This run uses the ASAP7 PDK with modified .lib files. The gates' delay, capacitance and power values were changed, so the results differ from those of the original ASAP7. The other PDK files (.lef, .gds, wire RC) are unchanged.

<file path="config.mk">
export PLATFORM = asap7
export DESIGN_NAME = mem1_copy_engine
export DESIGN_NICKNAME = d
export VERILOG_FILES = /design/src/rtl/mem1_copy_engine.sv
export SDC_FILE = /design/constraint.sdc
export NUM_CORES = 1
export LEC_CHECK = 0
export ABC_AREA = 1
export BC_NLDM_LIB_FILES = /design/modified/asap7sc7p5t_AO_RVT_FF_nldm_211120.lib /design/modified/asap7sc7p5t_INVBUF_RVT_FF_nldm_220122.lib /design/modified/asap7sc7p5t_OA_RVT_FF_nldm_211120.lib /design/modified/asap7sc7p5t_SIMPLE_RVT_FF_nldm_211120.lib /design/modified/asap7sc7p5t_SEQ_RVT_FF_nldm_220123.lib
export BUFFER_PORTS_ARGS = -buffer_cell BUFx2_ASAP7_75t_R
export CORE_MARGIN = 1
export CORE_UTILIZATION = 35
export CORNER = BC
export DETAILED_ROUTE_END_ITERATION = 8
export GPL_TIMING_DRIVEN = 0
export HOLD_SLACK_MARGIN = 10.0
export PLACE_DENSITY = 0.6
export SYNTH_ARGS = -nofsm -noshare
export SYNTH_HDL_FRONTEND = slang
export SYNTH_SLANG_ARGS = --single-unit
</file>
<file path="constraint.sdc">
# times in ps, capacitances in fF
create_clock -name clk -period 140 [get_ports clk]
set_clock_uncertainty 5 [all_clocks]
set_input_delay 28 -clock clk [delete_from_list [all_inputs] [get_ports clk]]
set_output_delay 28 -clock clk [all_outputs]
set_load 10 [all_outputs]
</file>
<file path="src/rtl/mem1_copy_engine.sv">
// Block-move engine for the single-port mem1: each word is one read, RD_LAT wait cycles, one write.
// Define CHECKSUM_EN to add an XOR checksum output over the copied words.
module mem1_copy_engine #(
    parameter int AW     = 5,
    parameter int DW     = 5,
    parameter int RD_LAT = 1
) (
    input  logic          clk,
    input  logic          rst,
    input  logic          start,
    input  logic [AW-1:0] src,
    input  logic [AW-1:0] dst,
    input  logic [AW:0]   len,
    output logic          busy,
    output logic          done,
    output logic          mem_w_en,
    output logic          mem_mode,
    output logic [AW-1:0] mem_address,
    output logic [DW-1:0] mem_data_in,
    input  logic [DW-1:0] mem_data_out
`ifdef CHECKSUM_EN
    ,
    output logic [DW-1:0] checksum
`endif
);

    localparam int WCW = 2;

    typedef enum logic [2:0] {
        IDLE,
        RD,
        WAIT,
        WR,
        DONE
    } state_t;

    state_t          state_q, state_d;
    logic [AW-1:0]   src_q, src_d;
    logic [AW-1:0]   dst_q, dst_d;
    logic [AW:0]     cnt_q, cnt_d;
    logic [WCW-1:0]  wait_q, wait_d;
    logic [DW-1:0]   data_q, data_d;

    logic            busy_q, done_q, wen_q, mode_q;
    logic [AW-1:0]   addr_q;
    logic [DW-1:0]   wdata_q;

    always_comb begin
        state_d = state_q;
        src_d   = src_q;
        dst_d   = dst_q;
        cnt_d   = cnt_q;
        wait_d  = wait_q;
        data_d  = data_q;
        case (state_q)
            IDLE: begin
                if (start) begin
                    src_d   = src;
                    dst_d   = dst;
                    cnt_d   = len;
                    state_d = (len == '0) ? DONE : RD;
                end
            end
            RD: begin
                wait_d  = WCW'(RD_LAT - 1);
                state_d = WAIT;
            end
            WAIT: begin
                // Read data is only trusted on the final wait cycle.
                if (wait_q == '0) begin
                    data_d  = mem_data_out;
                    state_d = WR;
                end else begin
                    wait_d = wait_q - 1'b1;
                end
            end
            WR: begin
                src_d   = src_q + 1'b1;
                dst_d   = dst_q + 1'b1;
                cnt_d   = cnt_q - 1'b1;
                state_d = (cnt_q == {{AW{1'b0}}, 1'b1}) ? DONE : RD;
            end
            DONE:    state_d = IDLE;
            default: state_d = IDLE;
        endcase
    end

    // Outputs are decoded from the next state so they are registered alongside it.
    always_ff @(posedge clk) begin
        if (rst) begin
            state_q <= IDLE;
            src_q   <= '0;
            dst_q   <= '0;
            cnt_q   <= '0;
            wait_q  <= '0;
            data_q  <= '0;
            busy_q  <= 1'b0;
            done_q  <= 1'b0;
            wen_q   <= 1'b0;
            mode_q  <= 1'b0;
            addr_q  <= '0;
            wdata_q <= '0;
        end else begin
            state_q <= state_d;
            src_q   <= src_d;
            dst_q   <= dst_d;
            cnt_q   <= cnt_d;
            wait_q  <= wait_d;
            data_q  <= data_d;
            busy_q  <= (state_d == RD) || (state_d == WAIT) || (state_d == WR);
            done_q  <= (state_d == DONE);
            wen_q   <= (state_d == WR);
            mode_q  <= (state_d == RD);
            addr_q  <= (state_d == WR) ? dst_d : src_d;
            wdata_q <= data_d;
        end
    end

`ifdef CHECKSUM_EN
    logic [DW-1:0] csum_q;

    always_ff @(posedge clk) begin
        if (rst) begin
            csum_q <= '0;
        end else if (state_q == IDLE && start) begin
            csum_q <= '0;
        end else if (state_q == WR) begin
            csum_q <= csum_q ^ data_q;
        end
    end

    assign checksum = csum_q;
`endif

    assign busy        = busy_q;
    assign done        = done_q;
    assign mem_w_en    = wen_q;
    assign mem_mode    = mode_q;
    assign mem_address = addr_q;
    assign mem_data_in = wdata_q;

endmodule

</file>
<file path="asap7_excerpts/config.mk">
# From asap7/config.mk (excerpt)
# The design's config.mk overrides what is set with ?=.
export DONT_USE_CELLS          = *x1p*_ASAP7* *xp*_ASAP7*
export DONT_USE_CELLS          += SDF* ICG*
export IO_PLACER_H             ?= M4
export IO_PLACER_V             ?= M5
export MIN_ROUTING_LAYER       ?= M2
export MIN_CLK_ROUTING_LAYER   ?= M4
export MAX_ROUTING_LAYER       ?= M7
</file>
<file path="asap7_excerpts/tech.lef">
# From asap7/lef/asap7_tech_1x_201209.lef (excerpt)
LAYER M1
  TYPE ROUTING ;
  DIRECTION VERTICAL ;
  PITCH 0.036 ;
  WIDTH 0.018 ;
END M1
LAYER M2
  TYPE ROUTING ;
  DIRECTION HORIZONTAL ;
  WIDTH 0.018 ;
  PITCH 0.045 0.036 ;
END M2
LAYER M3
  TYPE ROUTING ;
  DIRECTION VERTICAL ;
  PITCH 0.036 ;
  WIDTH 0.018 ;
END M3
LAYER M4
  TYPE ROUTING ;
  DIRECTION HORIZONTAL ;
  PITCH 0.048 ;
  WIDTH 0.024 ;
END M4
LAYER M5
  TYPE ROUTING ;
  DIRECTION VERTICAL ;
  PITCH 0.048 ;
  WIDTH 0.024 ;
END M5
LAYER M6
  TYPE ROUTING ;
  DIRECTION HORIZONTAL ;
  PITCH 0.064 ;
  WIDTH 0.032 ;
END M6
LAYER M7
  TYPE ROUTING ;
  DIRECTION VERTICAL ;
  PITCH 0.064 ;
  WIDTH 0.032 ;
  TYPE ROUTING ;
  DIRECTION VERTICAL ;
END M7
# From asap7/lef/asap7sc7p5t_28_R_1x_220121a.lef (excerpt)
SITE asap7sc7p5t
  CLASS CORE ;
  SIZE 0.054 BY 0.270 ;
END asap7sc7p5t
</file>
<file path="asap7_excerpts/setRC.tcl">
# From asap7/setRC.tcl (excerpt)
# Resistance in kohm and capacitance in fF, per um of wire. Final timing uses extracted values instead.
set_layer_rc -layer M2 -resistance 4.62311E-02 -capacitance 1.84542E-01
set_layer_rc -layer M3 -resistance 3.63251E-02 -capacitance 1.53955E-01
set_layer_rc -layer M4 -resistance 2.03083E-02 -capacitance 1.89434E-01
set_layer_rc -layer M5 -resistance 1.93005E-02 -capacitance 1.71593E-01
set_layer_rc -layer M6 -resistance 1.18619E-02 -capacitance 1.76146E-01
set_layer_rc -layer M7 -resistance 1.25311E-02 -capacitance 1.47030E-01
set_wire_rc -signal -resistance 3.23151E-02 -capacitance 1.73323E-01
set_wire_rc -clock -resistance 5.13971E-02 -capacitance 1.44549E-01
</file>
<file path="asap7_excerpts/modified/cells.lib">
/* modified .lib: these are not the original PDK's values */
/* An excerpt, not the whole library; the values are the modified ones that the flow read. Cells:
   for some kinds of gate, the type with the most total area after synthesis of the first run. Some
   cells of the worst setup path after synthesis of the first run are included. Delay tables are
   given for some arcs of that path, cut to the rows and columns near its slews and loads. Of an
   arc's conditions, only those that set its delay on the path are kept. Further tables are
   examples, with their first few index points only. All files have the units and conditions of the
   first. Other cells, attributes and tables are omitted. */
/* /design/modified/asap7sc7p5t_AO_RVT_FF_nldm_211120.lib (modified) */
library (asap7sc7p5t_AO_RVT_FF_nldm_211120) {
  delay_model : table_lookup;
  capacitive_load_unit (1,ff);
  leakage_power_unit : "1pW";
  time_unit : "1ps";
  voltage_unit : "1V";
  nom_voltage : 0.77;
  lu_table_template (delay_template_7x7_x1) {
    variable_1 : input_net_transition;
    variable_2 : total_output_net_capacitance;
  }
  cell (AOI21x1_ASAP7_75t_R) {
    area : 0.11664;
    leakage_power () {
      value : 104.222;
    }
    pin (Y) {
      direction : output;
      function : "(!A1 * !B) + (!A2 * !B)";
      timing () {
        related_pin : "A2";
        timing_sense : negative_unate;
        timing_type : combinational;
        cell_rise (delay_template_7x7_x1) {
          index_1 ("5, 10, 20");
          index_2 ("0.72, 1.44");
          values ( \
            "5.83348, 7.26721", \
            "6.7571, 8.21036", \
            "8.15006, 9.82913" \
          );
        }
      }
    }
    pin (A1) {
      direction : input;
      capacitance : 1.62412;
    }
    pin (A2) {
      direction : input;
      capacitance : 1.4276;
    }
    pin (B) {
      direction : input;
      capacitance : 1.62652;
    }
  }
}
/* /design/modified/asap7sc7p5t_INVBUF_RVT_FF_nldm_220122.lib (modified) */
library (asap7sc7p5t_INVBUF_RVT_FF_nldm_211120) {
  lu_table_template (delay_template_7x7_x1) {
    variable_1 : input_net_transition;
    variable_2 : total_output_net_capacitance;
  }
  cell (BUFx6f_ASAP7_75t_R) {
    area : 0.1458;
    leakage_power () {
      value : 331.381;
    }
    pin (Y) {
      direction : output;
      function : "A";
      timing () {
        related_pin : "A";
        timing_sense : positive_unate;
        timing_type : combinational;
        cell_rise (delay_template_7x7_x1) {
          index_1 ("5, 10, 20");
          index_2 ("5.76, 11.52");
          values ( \
            "12.2344, 15.025", \
            "13.723, 16.4894", \
            "16.1501, 18.9285" \
          );
        }
      }
    }
    pin (A) {
      direction : input;
      capacitance : 1.63979;
    }
  }
  cell (INVx1_ASAP7_75t_R) {
    area : 0.04374;
    leakage_power () {
      value : 34.8993;
    }
    pin (Y) {
      direction : output;
      function : "!A";
    }
    pin (A) {
      direction : input;
      capacitance : 0.635856;
    }
  }
  cell (INVx5_ASAP7_75t_R) {
    area : 0.10206;
    pin (Y) {
      direction : output;
      function : "!A";
      timing () {
        related_pin : "A";
        timing_sense : negative_unate;
        timing_type : combinational;
        cell_fall (delay_template_7x7_x1) {
          index_1 ("10, 20, 40");
          index_2 ("11.52, 23.04");
          values ( \
            "9.98421, 15.3838", \
            "12.7441, 18.609", \
            "16.4159, 24.1455" \
          );
        }
      }
    }
    pin (A) {
      direction : input;
      capacitance : 3.00243;
    }
  }
}
/* /design/modified/asap7sc7p5t_OA_RVT_FF_nldm_211120.lib (modified) */
library (asap7sc7p5t_OA_RVT_FF_nldm_211120) {
  lu_table_template (delay_template_7x7_x1) {
    variable_1 : input_net_transition;
    variable_2 : total_output_net_capacitance;
  }
  power_lut_template (power_template_7x7_x1) {
    variable_1 : input_transition_time;
    variable_2 : total_output_net_capacitance;
  }
  cell (OA21x2_ASAP7_75t_R) {
    area : 0.10206;
    leakage_power () {
      value : 116.025;
    }
    pin (Y) {
      direction : output;
      function : "(A1 * B) + (A2 * B)";
      internal_power () {
        related_pin : "B";
        when : "(!A1 * A2)";
        rise_power (power_template_7x7_x1) {
          index_1 ("5, 10");
          index_2 ("1.44, 2.88");
          values ( \
            "0.13266, 0.138799", \
            "0.129055, 0.134787" \
          );
        }
      }
    }
    pin (A1) {
      direction : input;
      capacitance : 0.624541;
    }
    pin (A2) {
      direction : input;
      capacitance : 0.654975;
    }
    pin (B) {
      direction : input;
      capacitance : 0.642684;
    }
  }
  cell (OAI21x1_ASAP7_75t_R) {
    area : 0.11664;
    pin (Y) {
      direction : output;
      function : "(!A1 * !A2) + (!B)";
      timing () {
        related_pin : "B";
        timing_sense : negative_unate;
        timing_type : combinational;
        when : "(!A1 * A2)";
        cell_fall (delay_template_7x7_x1) {
          index_1 ("5, 10, 20, 40");
          index_2 ("0.72, 1.44");
          values ( \
            "5.13202, 6.35834", \
            "6.22729, 7.4938", \
            "7.73595, 9.39112", \
            "9.68416, 11.845" \
          );
        }
      }
    }
    pin (A1) {
      direction : input;
      capacitance : 1.2516;
    }
    pin (A2) {
      direction : input;
      capacitance : 1.08971;
    }
    pin (B) {
      direction : input;
      capacitance : 1.39268;
    }
  }
}
/* /design/modified/asap7sc7p5t_SIMPLE_RVT_FF_nldm_211120.lib (modified) */
library (asap7sc7p5t_SIMPLE_RVT_FF_nldm_250407) {
  lu_table_template (delay_template_7x7) {
    variable_1 : input_net_transition;
    variable_2 : total_output_net_capacitance;
  }
  power_lut_template (power_template_7x7) {
    variable_1 : input_transition_time;
    variable_2 : total_output_net_capacitance;
  }
  cell (AND2x2_ASAP7_75t_R) {
    area : 0.08748;
    cell_leakage_power : 70.3699;
    leakage_power () {
      value : 70.3699;
    }
    pin (Y) {
      direction : output;
      function : "(A * B)";
      timing () {
        related_pin : "A";
        timing_sense : positive_unate;
        timing_type : combinational;
        cell_rise (delay_template_7x7) {
          index_1 ("5, 10");
          index_2 ("1.44, 2.88");
          values ( \
            "15.5394, 18.2002", \
            "16.5766, 19.2349" \
          );
        }
      }
    }
    pin (A) {
      direction : input;
      capacitance : 0.63339;
    }
    pin (B) {
      direction : input;
      capacitance : 0.646252;
    }
  }
  cell (NAND2x1_ASAP7_75t_R) {
    area : 0.08748;
    cell_leakage_power : 92.739;
    leakage_power () {
      value : 92.739;
    }
    pin (Y) {
      direction : output;
      function : "(!A) + (!B)";
    }
    pin (A) {
      direction : input;
      capacitance : 1.13293;
    }
    pin (B) {
      direction : input;
      capacitance : 1.13458;
    }
  }
  cell (NAND2x2_ASAP7_75t_R) {
    area : 0.1458;
    pin (Y) {
      direction : output;
      function : "(!A) + (!B)";
      timing () {
        related_pin : "B";
        timing_sense : negative_unate;
        timing_type : combinational;
        cell_fall (delay_template_7x7) {
          index_1 ("10, 20");
          index_2 ("2.88, 5.76");
          values ( \
            "7.12334, 9.76462", \
            "8.79379, 12.1662" \
          );
        }
      }
    }
    pin (A) {
      direction : input;
      capacitance : 2.20404;
    }
    pin (B) {
      direction : input;
      capacitance : 2.33285;
    }
  }
  cell (NOR2x1_ASAP7_75t_R) {
    area : 0.08748;
    cell_leakage_power : 56.4237;
    leakage_power () {
      value : 56.4237;
    }
    pin (Y) {
      direction : output;
      function : "(!A * !B)";
      internal_power () {
        related_pin : "B";
        rise_power (power_template_7x7) {
          index_1 ("5, 10");
          index_2 ("0.72, 1.44, 2.88");
          values ( \
            "0.676021, 0.691644, 0.704209", \
            "0.658651, 0.671608, 0.688682" \
          );
        }
      }
    }
    pin (A) {
      direction : input;
      capacitance : 1.32912;
    }
    pin (B) {
      direction : input;
      capacitance : 1.34711;
    }
  }
  cell (NOR2x2_ASAP7_75t_R) {
    area : 0.1458;
    pin (Y) {
      direction : output;
      function : "(!A * !B)";
      timing () {
        related_pin : "B";
        timing_sense : negative_unate;
        timing_type : combinational;
        cell_rise (delay_template_7x7) {
          index_1 ("5, 10, 20, 40");
          index_2 ("2.88, 5.76");
          values ( \
            "6.85908, 10.0959", \
            "8.14258, 11.3935", \
            "10.2324, 14.059", \
            "12.9598, 17.969" \
          );
        }
      }
    }
    pin (A) {
      direction : input;
      capacitance : 2.57214;
    }
    pin (B) {
      direction : input;
      capacitance : 2.71643;
    }
  }
  cell (OR3x2_ASAP7_75t_R) {
    area : 0.10206;
    cell_leakage_power : 115.896;
    leakage_power () {
      value : 115.896;
    }
    pin (Y) {
      direction : output;
      function : "(A) + (B) + (C)";
      timing () {
        related_pin : "B";
        timing_sense : positive_unate;
        timing_type : combinational;
        cell_fall (delay_template_7x7) {
          index_1 ("20, 40");
          index_2 ("2.88, 5.76, 11.52");
          values ( \
            "22.5916, 26.135, 32.0839", \
            "25.7593, 29.3447, 35.3084" \
          );
        }
      }
    }
    pin (A) {
      direction : input;
      capacitance : 0.837851;
    }
    pin (B) {
      direction : input;
      capacitance : 0.784812;
    }
    pin (C) {
      direction : input;
      capacitance : 0.823562;
    }
  }
  cell (XOR2x2_ASAP7_75t_R) {
    area : 0.16038;
    cell_leakage_power : 130.908;
    leakage_power () {
      value : 130.908;
    }
    pin (Y) {
      direction : output;
      function : "(A * !B) + (!A * B)";
      timing () {
        related_pin : "A";
        timing_sense : non_unate;
        timing_type : combinational;
        cell_rise (delay_template_7x7) {
          index_1 ("5, 10");
          index_2 ("1.44, 2.88");
          values ( \
            "20.4197, 22.705", \
            "21.7168, 24.0057" \
          );
        }
      }
    }
    pin (A) {
      direction : input;
      capacitance : 1.25474;
    }
    pin (B) {
      direction : input;
      capacitance : 1.36299;
    }
  }
}
/* /design/modified/asap7sc7p5t_SEQ_RVT_FF_nldm_220123.lib (modified) */
library (asap7sc7p5t_SEQ_RVT_FF_nldm_220123) {
  lu_table_template (delay_template_7x7) {
    variable_1 : input_net_transition;
    variable_2 : total_output_net_capacitance;
  }
  power_lut_template (passive_power_template_7x1) {
    variable_1 : input_transition_time;
  }
  cell (DFFHQNx1_ASAP7_75t_R) {
    area : 0.2916;
    leakage_power () {
      value : 147.684;
    }
    pin (QN) {
      direction : output;
      function : "IQN";
      timing () {
        related_pin : "CLK";
        timing_sense : non_unate;
        timing_type : rising_edge;
        cell_rise (delay_template_7x7) {
          index_1 ("5, 10, 20");
          index_2 ("5.76, 11.52");
          values ( \
            "37.7041, 49.3537", \
            "38.8428, 50.5019", \
            "40.7258, 52.3744" \
          );
        }
      }
    }
    pin (CLK) {
      direction : input;
      capacitance : 0.736034;
      internal_power () {
        when : "(!D * !QN)";
        fall_power (passive_power_template_7x1) {
          index_1 ("5, 10");
          values ( \
            "0.503657, 0.499592" \
          );
        }
      }
    }
    pin (D) {
      direction : input;
      capacitance : 0.876103;
    }
    ff (IQN,IQNN) {
      clocked_on : "CLK";
      next_state : "!D";
    }
  }
}
</file>
(results with the modified .lib)
# [Use of the excerpt's cells after synthesis of the first run]
[synth_cell_usage] cell="DFFHQNx1" n=34 total_area_um2=9.914
[synth_cell_usage] cell="OA21x2" n=25 total_area_um2=2.552
[synth_cell_usage] cell="OAI21x1" n=21 total_area_um2=2.449
[synth_cell_usage] cell="NOR2x1" n=24 total_area_um2=2.100
[synth_cell_usage] cell="NAND2x1" n=22 total_area_um2=1.925
[synth_cell_usage] cell="INVx1" n=40 total_area_um2=1.750
[synth_cell_usage] cell="AOI21x1" n=11 total_area_um2=1.283
[synth_cell_usage] cell="XOR2x2" n=3 total_area_um2=0.481
[synth_cell_usage] cell="BUFx6f" n=3 total_area_um2=0.437
[synth_cell_usage] cell="NAND2x2" n=3 total_area_um2=0.437
[synth_cell_usage] cell="NOR2x2" n=1 total_area_um2=0.146
[synth_cell_usage] cell="INVx5" n=1 total_area_um2=0.102
[synth_cell_usage] cell="OR3x2" n=1 total_area_um2=0.102
[synth_cell_usage] cell="AND2x2" n=1 total_area_um2=0.087
[synth_cell_usage] cell="other types (14)" n=39 total_area_um2=4.345
[synth_cell_usage] cell="all cells" n=229 total_area_um2=28.110

# [Slew, load and delay along the worst setup path after synthesis of the first run]
# Ideal clock, no wire load.
[synth_launch] path_kind="register -> register" launch_clk_at_ps=0.0
[synth_path_arcs] cell="DFFHQNx1" pins="CLK -> QN" edge_in_out="rise -> rise" input_slew_ps=0.0 fanout=4 load_fF=7.79 arc_delay_ps=40.7 out_arrival_ps=40.7
[synth_path_arcs] cell="INVx5" pins="A -> Y" edge_in_out="rise -> fall" input_slew_ps=39.0 fanout=3 load_fF=12.13 arc_delay_ps=16.6 out_arrival_ps=57.3
[synth_path_arcs] cell="OR3x2" pins="B -> Y" edge_in_out="fall -> fall" input_slew_ps=21.0 fanout=2 load_fF=4.06 arc_delay_ps=24.2 out_arrival_ps=81.5
[synth_path_arcs] cell="NOR2x2" pins="B -> Y" edge_in_out="fall -> rise" input_slew_ps=12.6 fanout=2 load_fF=3.46 arc_delay_ps=9.4 out_arrival_ps=90.9
[synth_path_arcs] cell="NAND2x2" pins="B -> Y" edge_in_out="rise -> fall" input_slew_ps=13.2 fanout=2 load_fF=4.04 arc_delay_ps=8.8 out_arrival_ps=99.7
[synth_path_arcs] cell="INVx4" pins="A -> Y" edge_in_out="fall -> rise" input_slew_ps=11.8 fanout=2 load_fF=2.77 arc_delay_ps=6.6 out_arrival_ps=106.3
[synth_path_arcs] cell="BUFx6f" pins="A -> Y" edge_in_out="rise -> rise" input_slew_ps=7.6 fanout=10 load_fF=10.24 arc_delay_ps=15.2 out_arrival_ps=121.5
[synth_path_arcs] cell="OAI21x1" pins="B -> Y" edge_in_out="rise -> fall" input_slew_ps=12.9 fanout=1 load_fF=1.43 arc_delay_ps=8.0 out_arrival_ps=129.5
[synth_path_arcs] cell="AOI21x1" pins="A2 -> Y" edge_in_out="fall -> rise" input_slew_ps=9.9 fanout=1 load_fF=0.88 arc_delay_ps=7.1 out_arrival_ps=136.6
[synth_capture] t_arrival_ps=136.6 required_time_ps=124.5 path_slack_ps=-12.1

(results with the modified .lib)
==> summary.log, run 1 <==
[outcome] outcome complete, but fails checks
[outcome] violations in the final reports setup timing
[logic_synthesis] post-synth top area cell DFFHQNx1
[logic_synthesis] share of the synthesized area in the top cell type 35.3%
[timing] count of endpoints failing hold in the final timing report 0
[power] register share of total power 31.5%
[logic_synthesis] Synth Flop Type DFFHQNx1
[drt] detailed-route wire length 539 um
[critical_path] endpoint of the lowest-slack register-to-register path mem_address[2]
[drt] via count normalized by instance count 5.63
[clock_tree] Root Buffer Master BUFx2
[critical_path] WP data required 167 ps
[timing] Max Fclk 6850 MHz
[drt] DR WL M4 30 um
[logic_synthesis] most common cell in the netlist INVx1
[placed_design] final weighted congestion of routability-driven global placement 0.522
[clock_tree] TritonCTS buffer count 5
[floorplan] die extent in y 11.0 um
[power] cell internal pwr 591 uW
[global_routing] Total Routing Usage GR 5.64%
[critical_path] start of the worst register-to-register path state_q[2]
[critical_path] CP Buf/Inv Count 3
[clock_tree] clock slew at the register clock pins of the worst setup and hold paths 32 ps
[layout] final design utilization 47.7%
[critical_path] Critical Path, Cell by Cell INVx5 -> OR3x2 -> NOR2x2 -> NAND2x2 -> INVx4 -> BUFx6f -> OAI21x1 -> AOI21x1
[logic_synthesis] Cell Area, Synth 28.1 um^2
[logic_synthesis] Synth cell types 28
[power] IR Drop Worst-Case VDD 6770 uV
[floorplan] full die area 120 um^2
[timing] Slew Viols, Final 0
[floorplan] horizontal die dimension 11.0 um
[global_routing] leftover overflow at the end of global routing 0
[critical_path] kind of start point of the critical path flip-flop
[timing] final worst-path setup slack -5.90 ps
[timing] setup TNS after final layout -58.2 ps
[timing] pin slew with the least headroom to its limit 56.2 ps
[critical_path] cell family with the largest share of critical-path delay flip-flops
[drt] total DRC errors in the routed layout 0
[timing] Final period util 104%
[clock_tree] TritonCTS clock tree built
[logic_synthesis] Synth top cells by count INVx1 (40), DFFHQNx1 (34), OA21x2 (25)
[layout] area added between synthesis and finish 30.6%
[critical_path] endpoint class of the critical path flip-flop
[floorplan] placeable core region 77.0 um^2
[min_path] Worst Min Path Start rst
[logic_synthesis] post-synthesis net count 253
[critical_path] reg2reg setup slack -6 ps
[timing] final count of negative-setup-slack endpoints 12
[placed_design] area post-placement 32.7 um^2
[critical_path] cell with the largest stage delay on the worst path DFFHQNx2
[logic_synthesis] sequential cell area fraction in the yosys report 35.3%
[critical_path] largest stage delay on the critical path 44 ps
[timing] setup repair after global routing missed its margin true
[power] part of the power in the clock network 22.9%
[floorplan] initial standard-cell utilization of the core 36.5%
[critical_path] maximum fanout count along the critical path 5
[layout] number of nets in the final layout 327
[global_routing] pin count of the biggest net entering global routing 12
[placed_design] number of buffers added on ports 37
[layout] Antenna Cells 0
[power] switching fraction of total power 48.3%
[min_path] number of cells on the worst hold path 4
[placed_design] Post-Place Setup Slack -11.4 ps
[power] net switching power 551 uW
[logic_synthesis] cell count after synthesis 229
[critical_path] depth of the most critical reg-to-reg path 8
[critical_path] Worst Path Class, Setup flip-flop to flip-flop
[drt] number of iterations in the first detailed-routing pass 3
[logic_synthesis] async set-reset flop share out of synthesis 0%
[drt] vias after detailed routing 2070
[logic_synthesis] main area contributors after synthesis DFFHQNx1 (35%), OA21x2 (9.1%), OAI21x1 (8.7%)
[floorplan] num ports 38
[clock_tree] clock sink total 34
[clock_tree] source-to-sink clock delay at the later pin of the worst-skew pair 42 ps
[timing] worst max-slew margin expressed relative to the limit 82.4%
[floorplan] site row count 32
[drt] detailed-routed wire length on M3 236 um
[placed_design] estimated wirelength of the detail-placed design 384 um
[clock_tree] number of buffers on the longest clock path 2
[layout] area of all placed cells without fillers 36.7 um^2
[logic_synthesis] synthesized flop and latch total 34
[drt] number of DRC markers after the initial detailed-route iteration 48
[power] fraction of power consumed by combinational cells 45.6%
[min_path] hold-critical path endpoint mem_data_in[0]
[flow_run] maximum capacitance violations 0
[drt] wire length the detailed router placed on M2 251 um
[timing] clock period minus final worst setup slack 146 ps
[drt] number of nets with antenna violations after routing 0
[global_routing] global-route wire length before repair 872 um
[logic_synthesis] Yosys Warn Count 1
[critical_path] data arrival time of the critical path 173 ps
[layout] ratio of cells with drive above 1 in the final layout 43.8%
[global_routing] vias in the first global route 2029
[min_path] class of the tightest hold or removal check primary input to flip-flop
[power] total power density per cell area 31100 nW/um^2
[clock_tree] H-Tree Level Count 2
[logic_synthesis] post-synthesis average cell area 0.123 um^2
[power] Leak 25.1 nW
[drt] wire length per cell 1.46 um
[power] Power Total 1.14 mW
## metal layers
metal  global-route usage [%]  share of wire (%)
M2                       12.8                 47
M3                       10.6                 44
M4                       1.96                5.6
M5                       2.21                3.7
M6                          0                  0
M7                          0                  0
## worst max path at each step
stage | startpoint | end | slack, ps | cells after the start
after floorplan | state_q[2] | mem_data_in[1] | -7 | 7
after global placement | state_q[0] | mem_address[2] | -10 | 7
after detailed placement | state_q[0] | mem_address[2] | -11 | 7
after CTS | state_q[2] | mem_address[2] | -6 | 8
after global routing | state_q[2] | mem_address[2] | -10 | 8
final | state_q[2] | mem_address[2] | -6 | 8
## per-stage QoR
stage | hold WS, ps | instances
after floorplan | 36.0 | 229
after global placement | 31.4 | 330
after detailed placement | 31.6 | 330
after CTS | 10.7 | 362
after global routing | 10.8 | 368
final | 11.1 | 368
## final cells by class
type,count,area (um^2)
Clock buffer,6,0.481
Fill cell,425,40.3
Inverter,43,2.04
Tap cell,64,1.87
Clock inverter,2,0.408
Multi-Input combinational cell,143,15.5
Timing Repair Buffer,67,5.35
Buffer,9,1.09
Sequential cell,34,9.96
## cells in the final DEF, fill, tap and decap left out, types with 9 or more instances in the layout
master    synthesis  layout
BUFx2             3      59
INVx1            40      39
DFFHQNx1         34      31
OA21x2           25      25
NOR2x1           24      23
OAI21x1          21      21
NAND2x1          22      20
BUFx3             3      12
AOI21x1          11      11
BUFx6f            3      10
AO21x1            9       9
## timing repair
| action | CTS | global route |
|---|---|---|
| pin swaps | 2 | 9 |
| hold endpoints to repair | 24 | 0 |
| setup endpoints to repair | 27 | 32 |
| cloned | 1 | 2 |
| setup buffers | 4 | 4 |
| hold buffers | 19 | 0 |
| gates resized for setup | 13 | 17 |
## worst reg2reg max path, stage delays in order, from the launching register on
cell      delay, ps
DFFHQNx2         44
INVx5             9
OR3x2            21
NOR2x2           10
NAND2x2           9
INVx4             8
BUFx6f           14
OAI21x1          11
AOI21x1           7
## power by group through the flow
stage	Sequential (mW)	Clock [mW]	Combinational (mW)
5_1_grt	0.363	0.274	0.542
6_report	0.359	0.262	0.521
4_1_cts	0.360	0.265	0.492
2_1_floorplan	0.361	0	0.390
3_3_place_gp	0.365	0	0.461
3_5_place_dp	0.365	0	0.462
## state kept, by name, indices dropped and copies added (netlist names)
name         flops
state_q          3
mem_address      5
mem_mode         1
src_q            5
mem_w_en         1
cnt_q            6
dst_q            5
mem_data_in      5
busy             1
wait_q           2
## kinds of logic after synthesis
kind of cell / Yosys count / share of synthesized area, %
compound gates: 76 / 29.7
xor+xnor: 3 / 1.71
flops: 34 / 35.3
simple gates: 64 / 22.9
buf+inv: 52 / 10.4
(Power assumes the default switching activity.)
==> run 2, diff against run 1 <==
--- a/config.mk
+++ b/config.mk
@@ -15,4 +15,5 @@
 export GPL_TIMING_DRIVEN = 0
 export HOLD_SLACK_MARGIN = 10.0
+export MAX_ROUTING_LAYER = M5
 export PLACE_DENSITY = 0.6
 export SYNTH_ARGS = -nofsm -noshare
--- a/constraint.sdc
+++ b/constraint.sdc
@@ -4,3 +4,3 @@
 set_input_delay 28 -clock clk [delete_from_list [all_inputs] [get_ports clk]]
 set_output_delay 28 -clock clk [all_outputs]
-set_load 10 [all_outputs]
+set_load 5 [all_outputs]
(results with the modified .lib)
==> summary.log, run 2 (same netlist as run 1, synthesis figures left out) <==
[drt] number of DRC markers after the initial detailed-route iteration 42
[global_routing] M4 track demand over resource 1.73%
[clock_tree] number of buffers on the longest clock path 2
[clock_tree] TritonCTS buffer count 5
[critical_path] data arrival time of the critical path 172 ps
[timing] setup repair after global routing missed its margin true
[layout] leading cell types in the layout, fill and taps excluded BUFx2 (61), INVx1 (40), DFFHQNx1 (31)
[global_routing] most utilized layer in the global route result M2
[clock_tree] clock slew at the register clock pins of the worst setup and hold paths 30 ps
[floorplan] num ports 38
[floorplan] site row count 32
[timing] Max Fclk 6950 MHz
[floorplan] die extent in y 11.0 um
[global_routing] leftover overflow at the end of global routing 0
[drt] via count normalized by instance count 5.62
[critical_path] Worst Path Class, Setup flip-flop to flip-flop
[power] total power density per cell area 29700 nW/um^2
[drt] number of nets with antenna violations after routing 0
[drt] total DRC errors in the routed layout 0
[drt] vias after detailed routing 2053
[layout] most common cell after layout, fill and taps aside BUFx2
[power] Leak 24.7 nW
[floorplan] placeable core region 77.0 um^2
[global_routing] M2 Resource Use GR 13.3%
[power] IR Drop Worst-Case VDD 7470 uV
[placed_design] estimated wirelength of the detail-placed design 394 um
[layout] multi-input combinational cell area 15.6 um^2
[layout] final std cells w/o fill 365
[timing] count of endpoints failing hold in the final timing report 0
[critical_path] cell with the largest stage delay on the worst path DFFHQNx2
[floorplan] full die area 120 um^2
[clock_tree] H-Tree Level Count 2
[floorplan] horizontal die dimension 11.0 um
[clock_tree] clock sink total 34
[critical_path] WP data required 169 ps
[global_routing] Total Routing Usage GR 7.31%
[layout] number of flip-flops under the largest register name 6
[critical_path] maximum fanout count along the critical path 4
[clock_tree] source-to-sink clock delay at the later pin of the worst-skew pair 40 ps
[min_path] class of the tightest hold or removal check primary input to flip-flop
[drt] number of iterations in the first detailed-routing pass 2
[timing] final count of negative-setup-slack endpoints 15
[power] Power Total 1.08 mW
[timing] final worst-path setup slack -3.92 ps
[layout] ratio of cells with drive above 1 in the final layout 43.9%
[critical_path] CP Buf/Inv Count 1
[timing] pin slew with the least headroom to its limit 56.7 ps
[global_routing] pin count of the biggest net entering global routing 11
[drt] wire length per cell 1.50 um
[global_routing] M3 usage 10.7%
[layout] area of all placed cells without fillers 36.2 um^2
[outcome] violations in the final reports setup timing
[layout] area added between synthesis and finish 28.6%
[drt] wire length the detailed router placed on M2 252 um
[critical_path] cell family with the largest share of critical-path delay simple AND/OR/NAND/NOR gates
[timing] clock period minus final worst setup slack 144 ps
[floorplan] initial standard-cell utilization of the core 36.5%
[placed_design] placed cell count 330
[critical_path] Critical Path, Cell by Cell NAND2x2 -> OR2x2 -> NAND2x2 -> INVx1 -> OA21x2 -> OA21x2
[clock_tree] Root Buffer Master BUFx2
[clock_tree] TritonCTS clock tree built
[placed_design] final weighted congestion of routability-driven global placement 0.546
[global_routing] vias in the first global route 2012
[flow_run] maximum capacitance violations 0
[timing] worst max-slew margin expressed relative to the limit 82.3%
[critical_path] largest stage delay on the critical path 41 ps
[timing] Slew Viols, Final 0
[drt] detailed-routed wire length on M3 254 um
[critical_path] endpoint class of the critical path flip-flop
[layout] Antenna Cells 0
[timing] Final period util 103%
[global_routing] global-route wire length before repair 883 um
[layout] area occupied by registers 9.96 um^2
[drt] detailed-route wire length 548 um
[placed_design] number of buffers added on ports 37
[critical_path] kind of start point of the critical path flip-flop
[outcome] outcome complete, but fails checks
[drt] DR WL M4 25 um
[layout] number of nets in the final layout 325
[placed_design] area post-placement 32.7 um^2
[layout] number of fill cells in the layout 447
[layout] Reg with most FFs cnt_q
## run 2: cell types whose count changed in the layout (fill, tap and decap cells not counted), sizes merged
cell / before / now
CKINVDC: 1 / 0
BUF: 82 / 80
## run 2: final cells by class
cell class              count  share of cell area (%)
repair buffers             65                    13.9
plain buffers               9                    2.94
multi-input cells         143                    43.2
clock buffers               6                    1.33
flip-flops and latches     34                    27.5
well taps                  64                    5.16
inverters                  43                    5.60
clock inverters             1                   0.282
## run 2: routing by layer
layer,up-vias,share of wire [%]
M6,0,0
M5,0,2.7
M3,78,46
M7,-,0
M4,20,4.6
M1,876,-
M2,1079,46
## run 2: tightest hold or removal path, cell delays in order
cell     delay (ps)
BUFx2            10
NAND2x1           8
OAI21x1           6
OA21x2           13
## run 2: per-stage QoR
step           util (%)  setup WS, ps  setup TNS [ps]  hold slack [ps]
4_1_cts            45.5         -3.29           -20.4             10.2
2_1_floorplan         -         -3.12           -19.7             36.1
3_3_place_gp       42.5         -11.8            -155             31.2
5_1_grt            47.0         -8.91            -126             10.5
3_5_place_dp       42.5         -12.2            -164             31.4
6_report           47.0         -3.92           -36.9             10.9
## run 2: final timing paths
path	startpoint	end	slack (ps)	cells after the start
setup / recovery	state_q[1]	cnt_q[1]	-4	6
hold / removal	src[2]	src_q[2]	11	4
setup reg to reg	state_q[1]	cnt_q[1]	-4	6
hold reg to reg	mem_data_in[0]	mem_data_in[0]	32	2
## run 2: power breakdown
part | switching [mW] | leakage (nW) | total, mW | internal (mW)
Combinational | 0.282 | 18.6 | 0.475 | 0.194
Clock | 0.164 | 0.474 | 0.239 | 0.0754
Sequential | 0.0517 | 5.54 | 0.361 | 0.309
Total | 0.497 | 24.7 | 1.08 | 0.578
## run 2: what timing repair did
item / in CTS / in global routing
endpoints found under the hold margin: 17 / 2
gates resized for setup: 10 / 12
setup buffers: 4 / 5
cloned: 1 / 2
endpoints found under the setup margin: 27 / 27
hold buffers: 14 / 2
pin swaps: 3 / 7
==> run 3, diff against run 2 <==
- CTS_BUF_LIST: unset -> BUFx8_ASAP7_75t_R
(results with the modified .lib)
==> summary.log, run 3 (same netlist as run 1, synthesis figures left out) <==
[layout] number of fill cells in the layout 440
[drt] detailed-route wire length 524 um
[floorplan] horizontal die dimension 11.0 um
[global_routing] Total Routing Usage GR 7.22%
[timing] clock period minus final worst setup slack 139 ps
[placed_design] number of buffers added on ports 37
[layout] ratio of cells with drive above 1 in the final layout 39.5%
[drt] number of DRC markers after the initial detailed-route iteration 31
[placed_design] placed cell count 330
[min_path] class of the tightest hold or removal check primary input to flip-flop
[drt] wire length per cell 1.50 um
[critical_path] cell with the largest stage delay on the worst path DFFHQNx2
[outcome] outcome finished clean
[floorplan] site row count 32
[clock_tree] H-Tree Level Count 2
[layout] Reg with most FFs cnt_q
[critical_path] endpoint class of the critical path flip-flop
[layout] Antenna Cells 0
[placed_design] estimated wirelength of the detail-placed design 394 um
[power] IR Drop Worst-Case VDD 10900 uV
[min_path] Worst Min Path Start len[2]
[critical_path] maximum fanout count along the critical path 10
[drt] number of iterations in the first detailed-routing pass 3
[layout] area added between synthesis and finish 24.8%
[clock_tree] TritonCTS clock tree built
[drt] vias after detailed routing 1943
[floorplan] num ports 38
[clock_tree] source-to-sink clock delay at the later pin of the worst-skew pair 36 ps
[timing] Slew Viols, Final 0
[timing] Final period util 99.5%
[layout] final std cells w/o fill 350
[drt] total DRC errors in the routed layout 0
[timing] setup repair after global routing missed its margin true
[critical_path] CP Buf/Inv Count 1
[global_routing] M3 usage 10.5%
[critical_path] largest stage delay on the critical path 38 ps
[clock_tree] clock sink total 34
[critical_path] CP most frequent cell NAND2x2
[global_routing] leftover overflow at the end of global routing 0
[global_routing] M2 Resource Use GR 13.0%
[floorplan] initial standard-cell utilization of the core 36.5%
[timing] worst max-slew margin expressed relative to the limit 82.5%
[critical_path] cell family with the largest share of critical-path delay simple AND/OR/NAND/NOR gates
[floorplan] full die area 120 um^2
[timing] Max Fclk 7180 MHz
[clock_tree] TritonCTS buffer count 5
[layout] number of flip-flops under the largest register name 6
[clock_tree] clock slew at the register clock pins of the worst setup and hold paths 13 ps
[global_routing] most utilized layer in the global route result M2
[critical_path] depth of the most critical reg-to-reg path 7
[critical_path] endpoint of the lowest-slack register-to-register path mem_address[1]
[critical_path] Worst Path Class, Setup flip-flop to flip-flop
[critical_path] Critical Path, Cell by Cell NAND2x2 -> OR2x2 -> NAND2x2 -> BUFx6f -> NOR2x1 -> OAI21x1 -> AOI21x1
[global_routing] global-route wire length before repair 866 um
[timing] count of endpoints failing hold in the final timing report 0
[critical_path] data arrival time of the critical path 162 ps
[power] Leak 23.7 nW
[layout] leading cell types in the layout, fill and taps excluded BUFx2 (46), INVx1 (40), DFFHQNx1 (31)
[clock_tree] number of buffers on the longest clock path 2
[floorplan] placeable core region 77.0 um^2
[drt] number of nets with antenna violations after routing 0
[timing] final hold slack 13.2 ps
[critical_path] reg2reg setup slack 0.8 ps
[drt] via count normalized by instance count 5.55
[layout] most common cell after layout, fill and taps aside BUFx2
[layout] number of nets in the final layout 310
[timing] final count of negative-setup-slack endpoints 0
[global_routing] M4 track demand over resource 1.73%
[global_routing] pin count of the biggest net entering global routing 11
[flow_run] maximum capacitance violations 0
[min_path] number of cells on the worst hold path 5
[critical_path] kind of start point of the critical path flip-flop
[critical_path] start of the worst register-to-register path state_q[0]
[min_path] hold-critical path endpoint cnt_q[2]
[clock_tree] Root Buffer Master BUFx8
[global_routing] vias in the first global route 1947
[placed_design] final weighted congestion of routability-driven global placement 0.546
[timing] pin slew with the least headroom to its limit 56.1 ps
[floorplan] die extent in y 11.0 um
[critical_path] WP data required 163 ps
[power] total power density per cell area 33000 nW/um^2
-- run 3: tightest hold or removal path: cells and delay by family --
kind / cells / cell delay, ps
AO/OA/AOI/OAI: 1 / 5
AND/OR/NAND/NOR: 2 / 12
buffers and inverters: 2 / 17
-- run 3: area by class of cell --
class | count | area, um^2 | share of cell area [%]
clock buffers | 5 | 0.875 | 2.49
flip-flops and latches | 34 | 9.96 | 28.4
repair buffers | 50 | 3.75 | 10.7
well taps | 64 | 1.87 | 5.32
inverters | 43 | 2.01 | 5.74
clock inverters | 2 | 0.160 | 0.457
plain buffers | 9 | 1.06 | 3.03
multi-input cells | 143 | 15.4 | 43.9
-- run 3: repair_timing --
action	4_1_cts	5_1_grt
gates resized for setup	7	3
cloned	1	0
setup endpoints to repair	25	25
pin swaps	2	4
hold endpoints to repair	5	0
hold buffers	5	0
setup buffers	3	4
-- run 3: metrics by stage --
step                worst slack, ps  TNS (ps)  util, %  area, um^2  power (mW)
finish                        0.754         0     45.6        35.1        1.16
detailed placement            -12.2      -164     42.5        32.7       0.787
global placement              -11.8      -155     42.5        32.7       0.786
CTS                           -1.77     -4.40     45.0        34.6        1.15
floorplan                     -3.12     -19.7        -        28.1       0.712
global route                  -5.00     -34.7     45.6        35.1        1.20
-- run 3: worst max-delay path by stage --
stage	from	to	slack, ps	depth (start not counted)
floorplan	state_q[2]	mem_data_in[1]	-3	7
global placement	state_q[0]	mem_address[2]	-12	7
detailed placement	state_q[1]	mem_address[2]	-12	7
CTS	state_q[0]	cnt_q[1]	-2	6
global route	state_q[2]	mem_address[0]	-5	8
finish	state_q[0]	mem_address[1]	0.8	7
-- run 3: routing by layer --
metal  vias up  wire (um)  part of all wire, %
M7           -          0                    0
M6           0          0                    0
M5           0         18                  3.4
M4          17         29                  5.5
M3          72        235                   45
M2        1008        240                   46
M1         846          -                    -
-- run 3: power by group --
| part | internal, mW | switching (mW) |
|---|---|---|
| logic | 0.174 | 0.270 |
| registers | 0.311 | 0.0501 |
| clock network | 0.179 | 0.171 |
| total | 0.664 | 0.492 |
